[src/rtl/arb_pkg.sv]
// Shared types and constants for the round-robin arbiter slice.
package arb_pkg;

   typedef enum logic {IDLE = 1'b0, GRANT = 1'b1} state_t;

   localparam int N_DEF = 4;

   function automatic int idx_w(input int n);
      return (n > 1) ? $clog2(n) : 1;
   endfunction

   localparam int IDX_W = idx_w(N_DEF);

endpackage

[src/rtl/arbiter_chain.sv]
// Ripple priority chain: lowest set request bit wins while the carry is high.
module arbiter_chain #(
   parameter int N = 4
) (
   input  logic [N-1:0] r,
   input  logic         cin,
   output logic [N-1:0] g,
   output logic         cout
);

   logic carry;

   // carry models the cell-to-cell ripple; it drops at the first request seen
   always_comb begin
      carry = cin;
      g     = '0;
      for (int unsigned i = 0; i < N; i++) begin
         g[i]  = r[i] & carry;
         carry = carry & ~r[i];
      end
   end

   assign cout = carry;

endmodule

[src/rtl/rr_arbiter.sv]
// Registered round-robin arbiter with grant hold and back-to-back handover.
// Optional forced-release timer enabled by defining RR_ARB_TIMEOUT_EN.
module rr_arbiter
   import arb_pkg::*;
#(
   parameter int N        = N_DEF,
   parameter int MAX_HOLD = 16
) (
   input  logic                clk,
   input  logic                reset,
   input  logic [N-1:0]        r,
   input  logic                done,
   output logic [N-1:0]        g,
   output logic                gnt_valid,
   output logic [idx_w(N)-1:0] gnt_id,
   output logic                timeout
);

   localparam int IW = idx_w(N);

   if (N < 2 || N > 16) begin : g_bad_n
      $error("rr_arbiter: N must be in 2..16");
   end
   if (MAX_HOLD < 1) begin : g_bad_hold
      $error("rr_arbiter: MAX_HOLD must be at least 1");
   end

   state_t          state, state_nx;
   logic [IW-1:0]   ptr, ptr_nx, ptr_inc, sel_ptr, id_nx, win_id;
   logic [N-1:0]    g_nx, rot_r, rot_g, win;
   logic [2*N-1:0]  dbl_r, dbl_g;
   logic            cout, nat_rel, expiry, forced, rel, to_nx;

   assign ptr_inc = (gnt_id == IW'(N-1)) ? '0 : gnt_id + 1'b1;
   assign nat_rel = done | ~r[gnt_id];
   assign forced  = (state == GRANT) & expiry & ~nat_rel;
   assign rel     = (state == GRANT) & (nat_rel | expiry);

   // While releasing, arbitrate with the already-advanced pointer so the
   // handover happens in the same edge without an idle bubble.
   assign sel_ptr = (state == GRANT) ? ptr_inc : ptr;
   assign dbl_r   = {r, r} >> sel_ptr;
   assign rot_r   = dbl_r[N-1:0];
   assign dbl_g   = {rot_g, rot_g} << sel_ptr;
   assign win     = dbl_g[2*N-1:N];

   arbiter_chain #(.N(N)) u_chain (
      .r    (rot_r),
      .cin  (1'b1),
      .g    (rot_g),
      .cout (cout)
   );

   always_comb begin
      win_id = '0;
      for (int unsigned i = 0; i < N; i++) begin
         if (win[i]) win_id = IW'(i);
      end
   end

   always_comb begin
      state_nx = state;
      g_nx     = g;
      id_nx    = gnt_id;
      ptr_nx   = ptr;
      to_nx    = 1'b0;
      case (state)
         IDLE: begin
            if (!cout) begin
               state_nx = GRANT;
               g_nx     = win;
               id_nx    = win_id;
            end
         end
         GRANT: begin
            if (rel) begin
               ptr_nx = ptr_inc;
               to_nx  = forced;
               if (!cout) begin
                  g_nx  = win;
                  id_nx = win_id;
               end else begin
                  state_nx = IDLE;
                  g_nx     = '0;
                  id_nx    = '0;
               end
            end
         end
         default: state_nx = IDLE;
      endcase
   end

   always_ff @(posedge clk) begin
      if (reset) begin
         state   <= IDLE;
         ptr     <= '0;
         g       <= '0;
         gnt_id  <= '0;
         timeout <= 1'b0;
      end else begin
         state   <= state_nx;
         ptr     <= ptr_nx;
         g       <= g_nx;
         gnt_id  <= id_nx;
         timeout <= to_nx;
      end
   end

   assign gnt_valid = |g;

`ifdef RR_ARB_TIMEOUT_EN
   localparam int CW = $clog2(MAX_HOLD + 1);

   logic [CW-1:0] hold_cnt;

   always_ff @(posedge clk) begin
      if (reset) begin
         hold_cnt <= '0;
      end else if (state == GRANT && !rel) begin
         hold_cnt <= hold_cnt + 1'b1;
      end else begin
         hold_cnt <= '0;
      end
   end

   assign expiry = (state == GRANT) && (hold_cnt == CW'(MAX_HOLD - 1));
`else
   assign expiry = 1'b0;
`endif

endmodule

[config.mk]
export PLATFORM = asap7
export DESIGN_NAME = rr_arbiter
export DESIGN_NICKNAME = d
export VERILOG_FILES = /design/src/rtl/arb_pkg.sv /design/src/rtl/arbiter_chain.sv /design/src/rtl/rr_arbiter.sv
export SDC_FILE = /design/constraint.sdc
export NUM_CORES = 1
export LEC_CHECK = 0
export ABC_AREA = 1
export BUFFER_PORTS_ARGS = -buffer_cell BUFx3_ASAP7_75t_R
export CORE_MARGIN = 1
export CORE_UTILIZATION = 57
export CORNER = BC
export DETAILED_ROUTE_END_ITERATION = 6
export PLACE_DENSITY = 0.81
export SLEW_MARGIN = 20
export SYNTH_ARGS = -nofsm -noshare
export SYNTH_HDL_FRONTEND = slang
export SYNTH_SLANG_ARGS = --single-unit
export TNS_END_PERCENT = 1
[constraint.sdc]
# times in ps, capacitances in fF
create_clock -name clk -period 320 [get_ports clk]
set_input_delay 64 -clock clk [delete_from_list [all_inputs] [get_ports clk]]
set_output_delay 64 -clock clk [all_outputs]
set_load 5 [all_outputs]
# Yosys cells after proc, flatten, opt, wreduce, memory -nomap -nowiden
# Cells that the tools add are included.
[word_totals] reg_bits=9 inputBits=7 output_inout_bits=8 wordCells=46
[classes] n_addsub=1 magnitude_cmp=1 eq_ne=3 n_shift=2 mux=18 bitwise=14 reduce_logical=3
[ops] cell="$mux 2" count=7
[ops] cell="$mux 4" count=3
[ops] cell="$pmux 4 s2" count=1
[ops] cell="$shl 8x2->8" count=1
[ops] cell="$shr 8x2->4" count=1
[ops] cell="$and 1x1->1" count=7
[ops] cell="$not 1->1" count=6
[ops] cell="$mux 1" count=4
[ops] cell="$pmux 2 s2" count=1
[ops] cell="$reduce_and 2->1" count=2
[ops] cell="$reduce_or 4->1" count=1
[ops] cell="$lt 2x3->1 const B" count=1
[ops] cell="$add 2x1->2 const B" count=1
[ops] cell="$bmux 1 s2" count=1
[ops] cell="$eq 2x2->1 const B" count=1
[ops] cell="$ne 2x1->1 const B" count=1
[ops] cell="$ne 2x2->1 const B" count=1
[ops] cell="$pmux 1 s2" count=1
[ops] cell="$or 1x1->1" count=1

# Depth between registers and ports, before layout
# Gate-level depths: netlist (run 1).
[logic_depth] word_depth=15 depth_mapped=14 ltp_nobuf=13

# Hierarchy
# Synthesis (run 1) repeated with hierarchy kept, for this count alone.
[unflattened] cells_unflattened=135 area_unflattened_um2=14.740
[modules_own_cells] module="rr_arbiter" instances=1 cells_per_inst=126 area_per_inst_um2=13.661 seq_area_each_um2=2.624
[modules_own_cells] module="arbiter_chain" instances=1 cells_per_inst=9 area_per_inst_um2=1.079 seq_area_each_um2=0.000

# Worst setup path after synthesis (run 1)
# Ideal clock, no wire load.
[synth_timing] path_kind="reg-to-reg" from="reg gnt_id[1]" to="reg g[2]" setup_ps=15.1 arrival_time_ps=229.8 required_ps=304.9 slack_ps=75.1 stages_incl_launch_ff=11 path_buffers=0 period_less_slack_ps=244.9 path_cell_list="DFFHQNx1 XOR2x1 AOI21x1 OAI21x1 NAND2x2 NOR3x2 AOI21x1 NOR2x2 NOR2x1 NAND2x1 AOI21x1"
[synth_between] elab_chain_cells=12 elab_cells_between_ends=28 cone_classes="1 x add/sub; 3 x eq/ne; 2 x shift; 8 x mux; 13 x bitwise; 1 x reduce/logical"
[synth_rtl] element="from (decl)" line="rr_arbiter.sv:15" rtl="output logic [idx_w(N)-1:0] gnt_id,"
[synth_rtl] element="from (signal assigned)" line="rr_arbiter.sv:104" rtl="gnt_id <= id_nx;"
[synth_rtl] element="$add 2x1->2 or $eq 2x2->1 (tied branches)" line="rr_arbiter.sv:34" rtl="assign ptr_inc = (gnt_id == IW'(N-1)) ? '0 : gnt_id + 1'b1;"
[synth_rtl] element="$mux 2" line="rr_arbiter.sv:34"
[synth_rtl] element="$mux 2" line="rr_arbiter.sv:41" rtl="assign sel_ptr = (state == GRANT) ? ptr_inc : ptr;"
[synth_rtl] element="$shr 8x2->4" line="rr_arbiter.sv:42" rtl="assign dbl_r = {r, r} >> sel_ptr;"
[synth_rtl] element="$not 1->1" line="arbiter_chain.sv:19" rtl="carry = carry & ~r[i];"
[synth_rtl] element="$and 1x1->1 (2 in series)" line="arbiter_chain.sv:19"
[synth_rtl] element="$and 1x1->1" line="arbiter_chain.sv:18" rtl="g[i] = r[i] & carry;"
[synth_rtl] element="$shl 8x2->8" line="rr_arbiter.sv:44" rtl="assign dbl_g = {rot_g, rot_g} << sel_ptr;"
[synth_rtl] element="$mux 4" line="rr_arbiter.sv:79" rtl="if (!cout) begin"
[synth_rtl] element="$mux 4" line="rr_arbiter.sv:76" rtl="if (rel) begin"
[synth_rtl] element="$pmux 4 s2" line="rr_arbiter.sv:67" rtl="case (state)"
[synth_rtl] element="to (signal assigned)" line="rr_arbiter.sv:103" rtl="g <= g_nx;"
[synth_rtl] element="to (decl)" line="rr_arbiter.sv:13" rtl="output logic [N-1:0] g,"
# Several ways; a longest one is shown, not always the timed one. The select of a mux whose other input is x is not followed.
# A chain may end at the register's enable or synchronous reset.

# Final worst setup path (run 1)
[layout_timing] from="reg state" to="reg g[2]"
[layout_between] elab_chain_cells=10 elab_cells_between_ends=22 cone_classes="2 x eq/ne; 2 x shift; 5 x mux; 12 x bitwise; 1 x reduce/logical"
[layout_rtl] element="from (decl)" line="rr_arbiter.sv:28" rtl="state_t state, state_nx;"
[layout_rtl] element="from (signal assigned)" line="rr_arbiter.sv:101" rtl="state <= state_nx;"
[layout_rtl] element="$mux 2" line="rr_arbiter.sv:41"
[layout_rtl] element="$shr 8x2->4" line="rr_arbiter.sv:42"
[layout_rtl] element="$not 1->1" line="arbiter_chain.sv:19"
[layout_rtl] element="$and 1x1->1 (2 in series)" line="arbiter_chain.sv:19"
[layout_rtl] element="$and 1x1->1" line="arbiter_chain.sv:18"
[layout_rtl] element="$shl 8x2->8" line="rr_arbiter.sv:44"
[layout_rtl] element="$mux 4" line="rr_arbiter.sv:79"
[layout_rtl] element="$mux 4" line="rr_arbiter.sv:76"
[layout_rtl] element="$pmux 4 s2" line="rr_arbiter.sv:67"
# Several ways; a longest one is shown, not always the timed one. The select of a mux whose other input is x is not followed.

==> results.py, run 1 <==
metrics = {
    "outcome": {
        "status": "finished, final reports clean",
    },
    "timing": {
        "fin_tns_setup_ps": 0,
        "timing.final.max_slew_violations": 0,
        "finalHoldViolCount": 0,
        "max_clock_freq_ghz": 3.61,
        "rsz0062_at_grt": "false",
        "min_period_over_period_pct": 86.6,
        "finalClockSkew_ps": 1.38,
        "tightest_slew_ps": 83.8,
        "final-setup-viol-count": 0,
        "finalCriticalPeriod_ps": 277,
        "worst_slew_margin_rel_pct": 73.8,
    },
    "setup_path": {
        "timing.critical_path.slowest_cell_delay_ps": 69,
        "setup.worst_path.start_class": "register",
        "cp_slowest_cell": "DFFHQNx1",
        "worst_setup_path_end_kind": "register",
        "cp_cell_sequence": "AND2x2 -> AOI21x1 -> OAI21x1 -> NAND2x2 -> NOR3x2 -> AOI21x1 -> NOR2x2 -> NOR2x1 -> NAND2x1 -> AOI21x1",
        "worst_path_most_repeated_cell": "AOI21x1",
        "timing.setup.critical_path_class": "reg -> reg",
        "worstPathRequired_ps": 340,
        "timing.critical_path.fanout_max": 8,
        "cell_class_contributing_the_biggest_share_of_worst_path_delay": "simple AND/OR/NAND/NOR gates",
        "critPathBufInv": 0,
        "crit_arrival_ps": 297,
    },
    "yosys": {
        "synth-warning-count": 1,
        "syn-num-nets": 125,
        "synth_largest_type_area_fraction_pct": 19.4,
        "synth_area_leaders": "AOI21x1, DFFHQNx1, OAI21x1, NAND2x2, AO21x1",
        "post-synth-top-area-cell": "AOI21x1",
        "synth.ff_latch_count": 9,
        "synth-seq-area-share_pct": 19.0,
        "yosysMostFrequentCell": "AOI21x1",
        "async_sr_flop_fraction_pct": 0,
        "synth.distinct_cells": 25,
        "syn_avg_cell_area_sq_um": 0.117,
        "yosys_most_used_dff": "DFFHQNx1",
        "syn_area_sq_um": 13.8,
        "synthCells": 118,
        "synth.top_cells.by_count": "AOI21x1, INVx1, AO21x1, NAND2x1",
    },
    "job": {
        "cap_viol_max_count": 0,
    },
    "place": {
        "dp.final_hpwl_um": 188,
        "gpl.final_weighted_congestion": 0.481,
        "dp.cells": 161,
        "postPlaceCellArea_sq_um": 15.5,
        "placement.io_buffers": 13,
    },
    "clocking": {
        "cts.hold.buffers_added": 0,
        "cts.reportedPaths.clkPinSlew_ps": 13,
        "cts_inserted_buffers": 3,
        "insertion_delay_ps": 28,
        "cts_tree": "built",
        "ctsRootBufferMaster": "BUFx2",
        "cts.sink_count": 9,
        "max-clock-path-buffers": 2,
        "cts-resized-gates": 0,
        "cts_max_level": 1,
        "postCtsSetupRepairBufs": 0,
    },
    "route": {
        "routed_wl_um": 214,
        "drt_iter0_drc": 11,
        "pre_repair_dr_iteration_count": 2,
        "post_drt_via_cell_ratio": 5.95,
        "ant_nets": 0,
        "drc": 0,
        "detailroute.via_count": 981,
        "post_drt_wl_per_cell_um": 1.30,
    },
    "pwr": {
        "power.share.switching_pct": 55.7,
        "power.switching_uw": 313,
        "power.share.clock_pct": 5.6,
        "design_power_total_uw": 562,
        "power_report.internal_total_uw": 248,
        "comb_power_share_pct": 77.2,
        "ir_worst_vdd_mv": 12.9,
        "leakage_nw": 8.88,
        "power_density_mw_per_mm2": 35700,
        "power.sequential.fraction_pct": 17.2,
    },
    "global_route": {
        "grt_overflow_total": 0,
        "maximum_number_of_pins_on_one_net_before_global_route_repair": 10,
        "first_global_vias": 961,
        "grt_use_total_pct": 6.35,
        "grt_pass1_wl_um": 406,
    },
    "die": {
        "fp.dieH_um": 6.92,
        "start_util_pct": 61.9,
        "rows": 17,
        "fp.coreArea_sq_um": 22.3,
        "io_pins": 15,
        "die_area_sq_um": 47.9,
        "die_w_um": 6.92,
    },
    "cells_and_area": {
        "num-fill-cells": 115,
        "nets": 139,
        "diodes": 0,
        "drive_gt1_share_pct": 27.5,
        "final-instance-count-excl-fill": 165,
        "areaGrowthSynthToFinish_pct": 14.0,
        "final_cell_area_sq_um": 15.7,
    },
    "min_path": {
        "hold_path.class": "reg -> reg",
    },
}
-- worst paths after layout --
kind         cells after the start  endpoint  slack [ps]   start
max                             10      g[2]          43   state
max reg2reg                     10      g[2]          43   state
min                              1    ptr[1]          41  ptr[1]
min reg2reg                      1    ptr[1]          41  ptr[1]
-- routing by layer --
layer | vias up | track usage, % | wire (um)
M4 | 18 | 1.11 | 15
M5 | 0 | 2.54 | 10
M6 | 0 | 0 | 0
M3 | 57 | 11.8 | 107
M1 | 407 | - | -
M2 | 499 | 15.5 | 81
M7 | - | 0 | 0
-- sequential cells by signal, indices dropped and copies added (netlist names) --
name    count
state       1
g           4
ptr         2
gnt_id      2
-- power groups by stage --
stage / combinational [mW] / sequential, mW / clock [mW]
2_1_floorplan: 0.408 / 0.0846 / 0
3_3_place_gp: 0.433 / 0.0977 / 0
3_5_place_dp: 0.436 / 0.0977 / 0
4_1_cts: 0.436 / 0.0965 / 0.0319
5_1_grt: 0.455 / 0.0981 / 0.0337
6_report: 0.434 / 0.0964 / 0.0316
-- logic make-up after synthesis --
family / share of synthesized area (%)
AOI/OAI and AO/OA: 38.2
xor gates and xnor gates: 2.53
buffers and inverters: 9.93
DFF: 19.0
other: 0.317
and+or+nand+nor: 30.0
-- layout by cell type (no fill, tap or decap) --
cell type and n:
AOI21x1 23, INVx1 17, BUFx3 13, AO21x1 11, NAND2x1 11, OAI21x1 9, DFFHQNx1 9, NOR2x1 7
NAND2x2 7, AND2x2 4, BUFx2 4, NOR2x2 2, OR3x4 2, OA21x2 2, OR4x1 1, INVx8 1
AOI221x1 1, XNOR2x1 1, XOR2x1 1, NOR3x2 1, AOI211x1 1, NOR3x1 1, OR3x1 1, TIELOx1 1
-- layout make-up --
class	count	area (sq um)	area share, %
tap	34	0.991	6.30
clock buffer	4	0.292	1.85
sequential	9	2.62	16.7
timing repair buffer	13	1.14	7.22
multi-input combinational	86	9.77	62.0
inverter	18	0.889	5.65
tie	1	0.0437	0.278
-- per-stage QoR --
stage / setup slack (ps) / hold WS [ps] / util [%]
2_1_floorplan: 75.1 / 38.5 / -
3_3_place_gp: 44.3 / 39.3 / 69.3
3_5_place_dp: 41.4 / 40.6 / 69.3
4_1_cts: 42.5 / 41.3 / 70.6
5_1_grt: 30.1 / 43.5 / 70.6
6_report: 42.9 / 41.0 / 70.6
No activity file was read; power rests on OpenSTA's default activity.
==> run 2: changes to the inputs <==
Settings changed: CAP_MARGIN set to 10, PLACE_DENSITY 0.81 to 0.8, SYNTH_HIERARCHICAL set to 1, SYNTH_MINIMUM_KEEP_SIZE set to 0.
Clock period 320 ps to 290 ps, I/O delays scaled along.
==> run 2 against run 1 <==
Effect of this change: first-iteration DRC count rose by 18%; total power rose by 8.3%; via count rose by 24%; cell count rose by 28%; clock skew rose by 0.17 ps; count of clock-buffer cells in the layout did not move; non-clock buffer count rose by 24; critical endpoint unchanged.
==> results.py, run 2 <==
metrics = {
    "outcome": {
        "status": "finished, final reports clean",
    },
    "yosys": {
        "synth-warning-count": 33,
        "async_sr_flop_fraction_pct": 0,
        "synth_largest_type_area_fraction_pct": 17.8,
        "synth.ff_latch_count": 9,
        "syn_avg_cell_area_sq_um": 0.109,
        "yosys_most_used_dff": "DFFHQNx1",
        "synth-seq-area-share_pct": 17.8,
        "synth.top_cells.by_count": "INVx1, NOR2x1, OAI21x1",
        "post-synth-top-area-cell": "DFFHQNx1",
        "synthCells": 135,
        "synth_area_leaders": "DFFHQNx1, OAI21x1, AOI21x1, NOR2x1, AO21x1",
        "synth.distinct_cells": 26,
        "syn_area_sq_um": 14.7,
    },
    "cells_and_area": {
        "highest_count_cells_in_the_layout_ignoring_fill_and_taps": "BUFx3, NOR2x1, OAI21x1, AOI21x1",
        "drive_gt1_share_pct": 45.1,
        "largest-register": "g",
        "reg_top3": "g: 4 flops, gnt_id: 2 flops, ptr: 2 flops",
        "final-instance-count-excl-fill": 211,
        "diodes": 0,
        "nets": 183,
        "final_cell_area_sq_um": 19.4,
        "num-fill-cells": 123,
        "max_ffs_per_register": 4,
        "leading_cell_type_in_the_layout_fill_and_taps_excluded": "BUFx3",
        "areaGrowthSynthToFinish_pct": 31.7,
    },
    "global_route": {
        "first_global_vias": 1155,
        "grt_overflow_total": 0,
        "grt_use_total_pct": 7.14,
        "maximum_number_of_pins_on_one_net_before_global_route_repair": 9,
        "grt_pass1_wl_um": 464,
    },
    "setup_path": {
        "worstPathRequired_ps": 316,
        "cell_class_contributing_the_biggest_share_of_worst_path_delay": "simple AND/OR/NAND/NOR gates",
        "worst_setup_path_end_kind": "register",
        "crit_arrival_ps": 311,
        "timing.reg2reg.worst_path_depth": 15,
        "setup.worst_path.start_class": "register",
        "crit-reg2reg-capture": "g[2]",
        "reg2reg_from": "state",
        "timing.critical_path.slowest_cell_delay_ps": 54,
        "cp_cell_sequence": "BUFx6f -> BUFx6f -> AND2x2 -> AOI21x1 -> AND2x2 -> AO21x1 -> INVx2 -> NAND3x2 -> NOR3x1 -> INVx2 -> AND3x1 -> OAI21x1 -> NAND2x1 -> NOR2x1 -> OA21x2",
        "timing.critical_path.fanout_max": 5,
        "cp_slowest_cell": "DFFHQNx2",
        "critPathBufInv": 4,
        "r2r_slack_ps": 5,
        "timing.setup.critical_path_class": "reg -> reg",
    },
    "pwr": {
        "power.sequential.fraction_pct": 15.4,
        "power_density_mw_per_mm2": 31300,
        "comb_power_share_pct": 78.8,
        "power.share.clock_pct": 5.8,
        "leakage_nw": 12.7,
        "power.switching_uw": 306,
        "design_power_total_uw": 608,
        "power.share.switching_pct": 50.4,
        "ir_worst_vdd_mv": 14.1,
        "power_report.internal_total_uw": 302,
    },
    "job": {
        "cap_viol_max_count": 0,
    },
    "route": {
        "drt_iter0_drc": 13,
        "detailroute.via_count": 1215,
        "ant_nets": 0,
        "post_drt_wl_per_cell_um": 1.41,
        "drc": 0,
        "post_drt_via_cell_ratio": 5.76,
        "pre_repair_dr_iteration_count": 2,
        "routed_wl_um": 297,
    },
    "timing": {
        "timing.final.max_slew_violations": 0,
        "finalClockSkew_ps": 1.55,
        "rsz0062_at_grt": "true",
        "max_clock_freq_ghz": 3.51,
        "final-setup-viol-count": 0,
        "min_period_over_period_pct": 98.4,
        "tightest_slew_ps": 56.2,
        "finalWorstSetupSlack_ps": 4.74,
        "worst_slew_margin_rel_pct": 82.4,
        "finalCriticalPeriod_ps": 285,
        "finalHoldViolCount": 0,
        "hold-worst-slack_ps": 39.2,
    },
    "place": {
        "dp.final_hpwl_um": 230,
        "gpl.final_weighted_congestion": 0.500,
        "postPlaceCellArea_sq_um": 17.7,
        "dp.cells": 195,
        "placement.io_buffers": 13,
        "dp_slack_ps": -2.34,
    },
    "die": {
        "die_area_sq_um": 50.2,
        "die_w_um": 7.09,
        "io_pins": 15,
        "rows": 18,
        "start_util_pct": 60.4,
        "fp.coreArea_sq_um": 24.4,
        "fp.dieH_um": 7.09,
    },
    "min_path": {
        "worst_hold_launch": "reset",
        "min_delay_worst_endpoint": "gnt_id[0]",
        "min_path_cells": 2,
        "hold_path.class": "in -> reg",
    },
    "clocking": {
        "cts_inserted_buffers": 3,
        "max-clock-path-buffers": 2,
        "cts_max_level": 1,
        "cts_tree": "built",
        "cts.hold.buffers_added": 0,
        "insertion_delay_ps": 29,
        "cts.reportedPaths.clkPinSlew_ps": 13,
        "ctsRootBufferMaster": "BUFx2",
        "cts.sink_count": 9,
    },
}
## run 2: final cells by class
cell class / count / area, sq um / share of cell area [%]
sequential: 9 / 2.64 / 13.6
inverter: 22 / 1.28 / 6.61
multi-input combinational: 98 / 10.5 / 54.2
timing repair buffer: 37 / 3.41 / 17.6
tie: 5 / 0.219 / 1.13
clock buffer: 4 / 0.292 / 1.50
tap: 36 / 1.05 / 5.41
## run 2: worst reg2reg max path, stage by stage (launching register included)
cell      delay, ps
DFFHQNx2         54
BUFx6f           22
BUFx6f           13
AND2x2           14
AOI21x1          16
AND2x2           18
AO21x1           15
INVx2            10
NAND3x2          16
NOR3x1           13
INVx2            12
AND3x1           23
OAI21x1           9
NAND2x1          14
NOR2x1           13
OA21x2           18
## run 2: worst max-delay path by stage
stage,from,to,slack [ps],depth (start not counted)
final,state,g[2],5,15
after global routing,state,gnt_id[1],-4,16
after CTS,state,gnt_id[1],0.009,16
after detailed placement,state,gnt_id[1],-2,16
after global placement,state,gnt_id[0],1,16
after floorplan,state,gnt_id[1],-2,18
## run 2: power by group through the flow
stage,Combinational (mW),Sequential [mW],Clock (mW)
after floorplan,0.368,0.0930,0
after global placement,0.436,0.0940,0
after detailed placement,0.443,0.0942,0
after CTS,0.444,0.0926,0.0350
after global routing,0.497,0.0946,0.0367
final,0.479,0.0936,0.0351
## run 2: timing repair
action | 4_1_cts | 5_1_grt
endpoints found under the hold margin | 0 | 0
endpoints found under the setup margin | 0 | 6
setup buffers | 0 | 12
gates resized for setup | 0 | 11
## run 2: through the flow
stage | setup TNS (ps) | utilization (%)
after CTS | 0 | 73.7
after detailed placement | -2.34 | 72.5
after global routing | -12.4 | 79.5
after floorplan | -4.37 | -
after global placement | 0 | 72.5
final | 0 | 79.5
## run 2: cells by family after synthesis
logic type | count (synthesis) | synth area share [%]
AO/OA/AOI/OAI | 40 | 29.0
XOR/XNOR | 2 | 2.27
buffers and inverters | 26 | 12.0
flip-flops | 9 | 17.8
other | 2 | 0.593
AND/OR/NAND/NOR | 56 | 38.4
## run 2: per-layer routing
layer	track usage, %	up-vias	routed length, um
M4	2.34	9	20
M7	0	-	0
M1	-	506	-
M5	1.28	0	5
M2	14.6	650	105
M6	0	0	0
M3	16.1	50	166
==> run 3: changes to the inputs <==
Settings changed: SETUP_SLACK_MARGIN set to 15.0.
==> run 3 against run 2 <==
Effect of this change: clock skew fell by 0.70 ps; core utilization fell by 2.6 points; first-iteration DRC count fell by 38%; worst setup slack improved by 3.6 ps; combinational power fell by 4%; die area did not move; sequential share of layout area rose by 0.39 points; sequential power fell by 2%.
==> results.py, run 3 (same netlist as run 2, synthesis figures left out) <==
metrics = {
    "global_route": {
        "grt_pass1_wl_um": 438,
        "grt_use_total_pct": 6.72,
        "first_global_vias": 1112,
        "maximum_number_of_pins_on_one_net_before_global_route_repair": 9,
        "grt_overflow_total": 0,
    },
    "timing": {
        "tightest_slew_ps": 56.1,
        "min_period_over_period_pct": 97.1,
        "timing.final.max_slew_violations": 0,
        "finalCriticalPeriod_ps": 282,
        "fin_tns_setup_ps": 0,
        "finalClockSkew_ps": 0.848,
        "max_clock_freq_ghz": 3.55,
        "rsz0062_at_grt": "true",
        "finalHoldViolCount": 0,
        "worst_slew_margin_rel_pct": 82.5,
        "final-setup-viol-count": 0,
    },
    "clocking": {
        "cts.sink_count": 9,
        "cts_inserted_buffers": 3,
        "ctsRootBufferMaster": "BUFx2",
        "cts.reportedPaths.clkPinSlew_ps": 14,
        "max-clock-path-buffers": 2,
        "cts_tree": "built",
        "cts.hold.buffers_added": 0,
        "cts_max_level": 1,
        "insertion_delay_ps": 28,
    },
    "job": {
        "cap_viol_max_count": 0,
    },
    "setup_path": {
        "cp_slowest_cell": "DFFHQNx1",
        "worst_setup_path_end_kind": "register",
        "timing.critical_path.fanout_max": 8,
        "cp_cell_sequence": "BUFx6f -> INVx6 -> NOR2x2 -> INVx3 -> AND3x1 -> AO21x1 -> AND2x2 -> AO21x2 -> INVx2 -> NAND3x2 -> NOR3x1 -> AND2x2 -> INVx2 -> OAI21x1 -> BUFx3 -> NAND2x1 -> AOI21x1",
        "timing.setup.critical_path_class": "reg -> reg",
        "setup.worst_path.start_class": "register",
        "critPathBufInv": 6,
        "timing.critical_path.slowest_cell_delay_ps": 41,
        "worstPathRequired_ps": 318,
        "cell_class_contributing_the_biggest_share_of_worst_path_delay": "simple AND/OR/NAND/NOR gates",
        "crit_arrival_ps": 309,
    },
    "route": {
        "routed-wl-m4_um": 15,
        "m3RoutedLength_um": 137,
        "pre_repair_dr_iteration_count": 2,
        "drt_iter0_drc": 8,
        "ant_nets": 0,
        "routed_wl_um": 260,
        "wirelength_m2_um": 95,
        "post_drt_via_cell_ratio": 5.61,
        "detailroute.via_count": 1150,
        "post_drt_wl_per_cell_um": 1.27,
        "drc": 0,
    },
    "pwr": {
        "design_power_total_uw": 587,
        "power_density_mw_per_mm2": 31300,
        "ir_worst_vdd_mv": 12.4,
        "leakage_nw": 12.1,
    },
    "cells_and_area": {
        "num-fill-cells": 128,
        "reg_top3": "g: 4 flops, gnt_id: 2 flops, ptr: 2 flops",
        "largest-register": "g",
        "diodes": 0,
        "max_ffs_per_register": 4,
        "layout.core_utilization_pct": 76.9,
        "highest_count_cells_in_the_layout_ignoring_fill_and_taps": "BUFx3, NOR2x1, OAI21x1, AOI21x1",
        "drive_gt1_share_pct": 42.6,
        "leading_cell_type_in_the_layout_fill_and_taps_excluded": "BUFx3",
        "areaGrowthSynthToFinish_pct": 27.3,
        "final-instance-count-excl-fill": 205,
        "nets": 177,
    },
    "outcome": {
        "status": "finished, final reports clean",
    },
    "place": {
        "dp.final_hpwl_um": 220,
        "gpl.final_weighted_congestion": 0.510,
        "dp.cells": 194,
        "placement.io_buffers": 13,
    },
    "min_path": {
        "hold_path.class": "in -> reg",
    },
    "die": {
        "fp.coreArea_sq_um": 24.4,
        "die_w_um": 7.09,
        "fp.dieH_um": 7.09,
        "rows": 18,
        "io_pins": 15,
        "start_util_pct": 60.4,
        "die_area_sq_um": 50.2,
    },
}
run 3: path summary, 6_finish.rpt:
path | startpoint | endpoint | slack, ps | cells after the start
worst min-delay path | reset | g[1] | 39 | 2
worst max register to register | state | g[1] | 8 | 17
worst max-delay path | state | g[1] | 8 | 17
worst min register to register | ptr[1] | ptr[1] | 41 | 1
run 3: timing repair:
item | 4_1_cts | 5_1_grt
setup buffers | 4 | 3
resized for setup | 2 | 3
setup endpoints to repair | 6 | 6
pin swaps | 2 | 7
run 3: final cells by class:
class | count | area [sq um] | share of cell area, %
clock buffer | 4 | 0.292 | 1.55
tie | 5 | 0.219 | 1.17
inverter | 22 | 1.34 | 7.15
multi-input combinational | 98 | 10.4 | 55.5
sequential | 9 | 2.62 | 14.0
timing repair buffer | 31 | 2.83 | 15.1
tap | 36 | 1.05 | 5.59
run 3: layer usage:
metal / GRT usage, % / vias to the layer above / share of wire [%]
M7: 0 / - / 0
M3: 15.1 / 43 / 53
M1: - / 493 / -
M4: 1.67 / 15 / 5.8
M6: 0 / 0 / 0
M5: 2.90 / 0 / 4.2
M2: 12.7 / 599 / 37
run 3: stage by stage:
step,instance area (sq um),hold WS [ps],worst slack [ps]
6_report,18.8,38.5,8.35
4_1_cts,18.5,38.3,7.68
5_1_grt,18.8,37.9,-3.09
3_3_place_gp,17.8,39.7,1.66
2_1_floorplan,15.0,38.5,5.83
3_5_place_dp,17.8,41.0,-2.15
run 3: where the power goes:
group          switching (mW)  leakage (nW)  internal (mW)
clock                  0.0168         0.174         0.0182
sequential             0.0136          1.44         0.0780
combinational           0.268          10.5          0.193
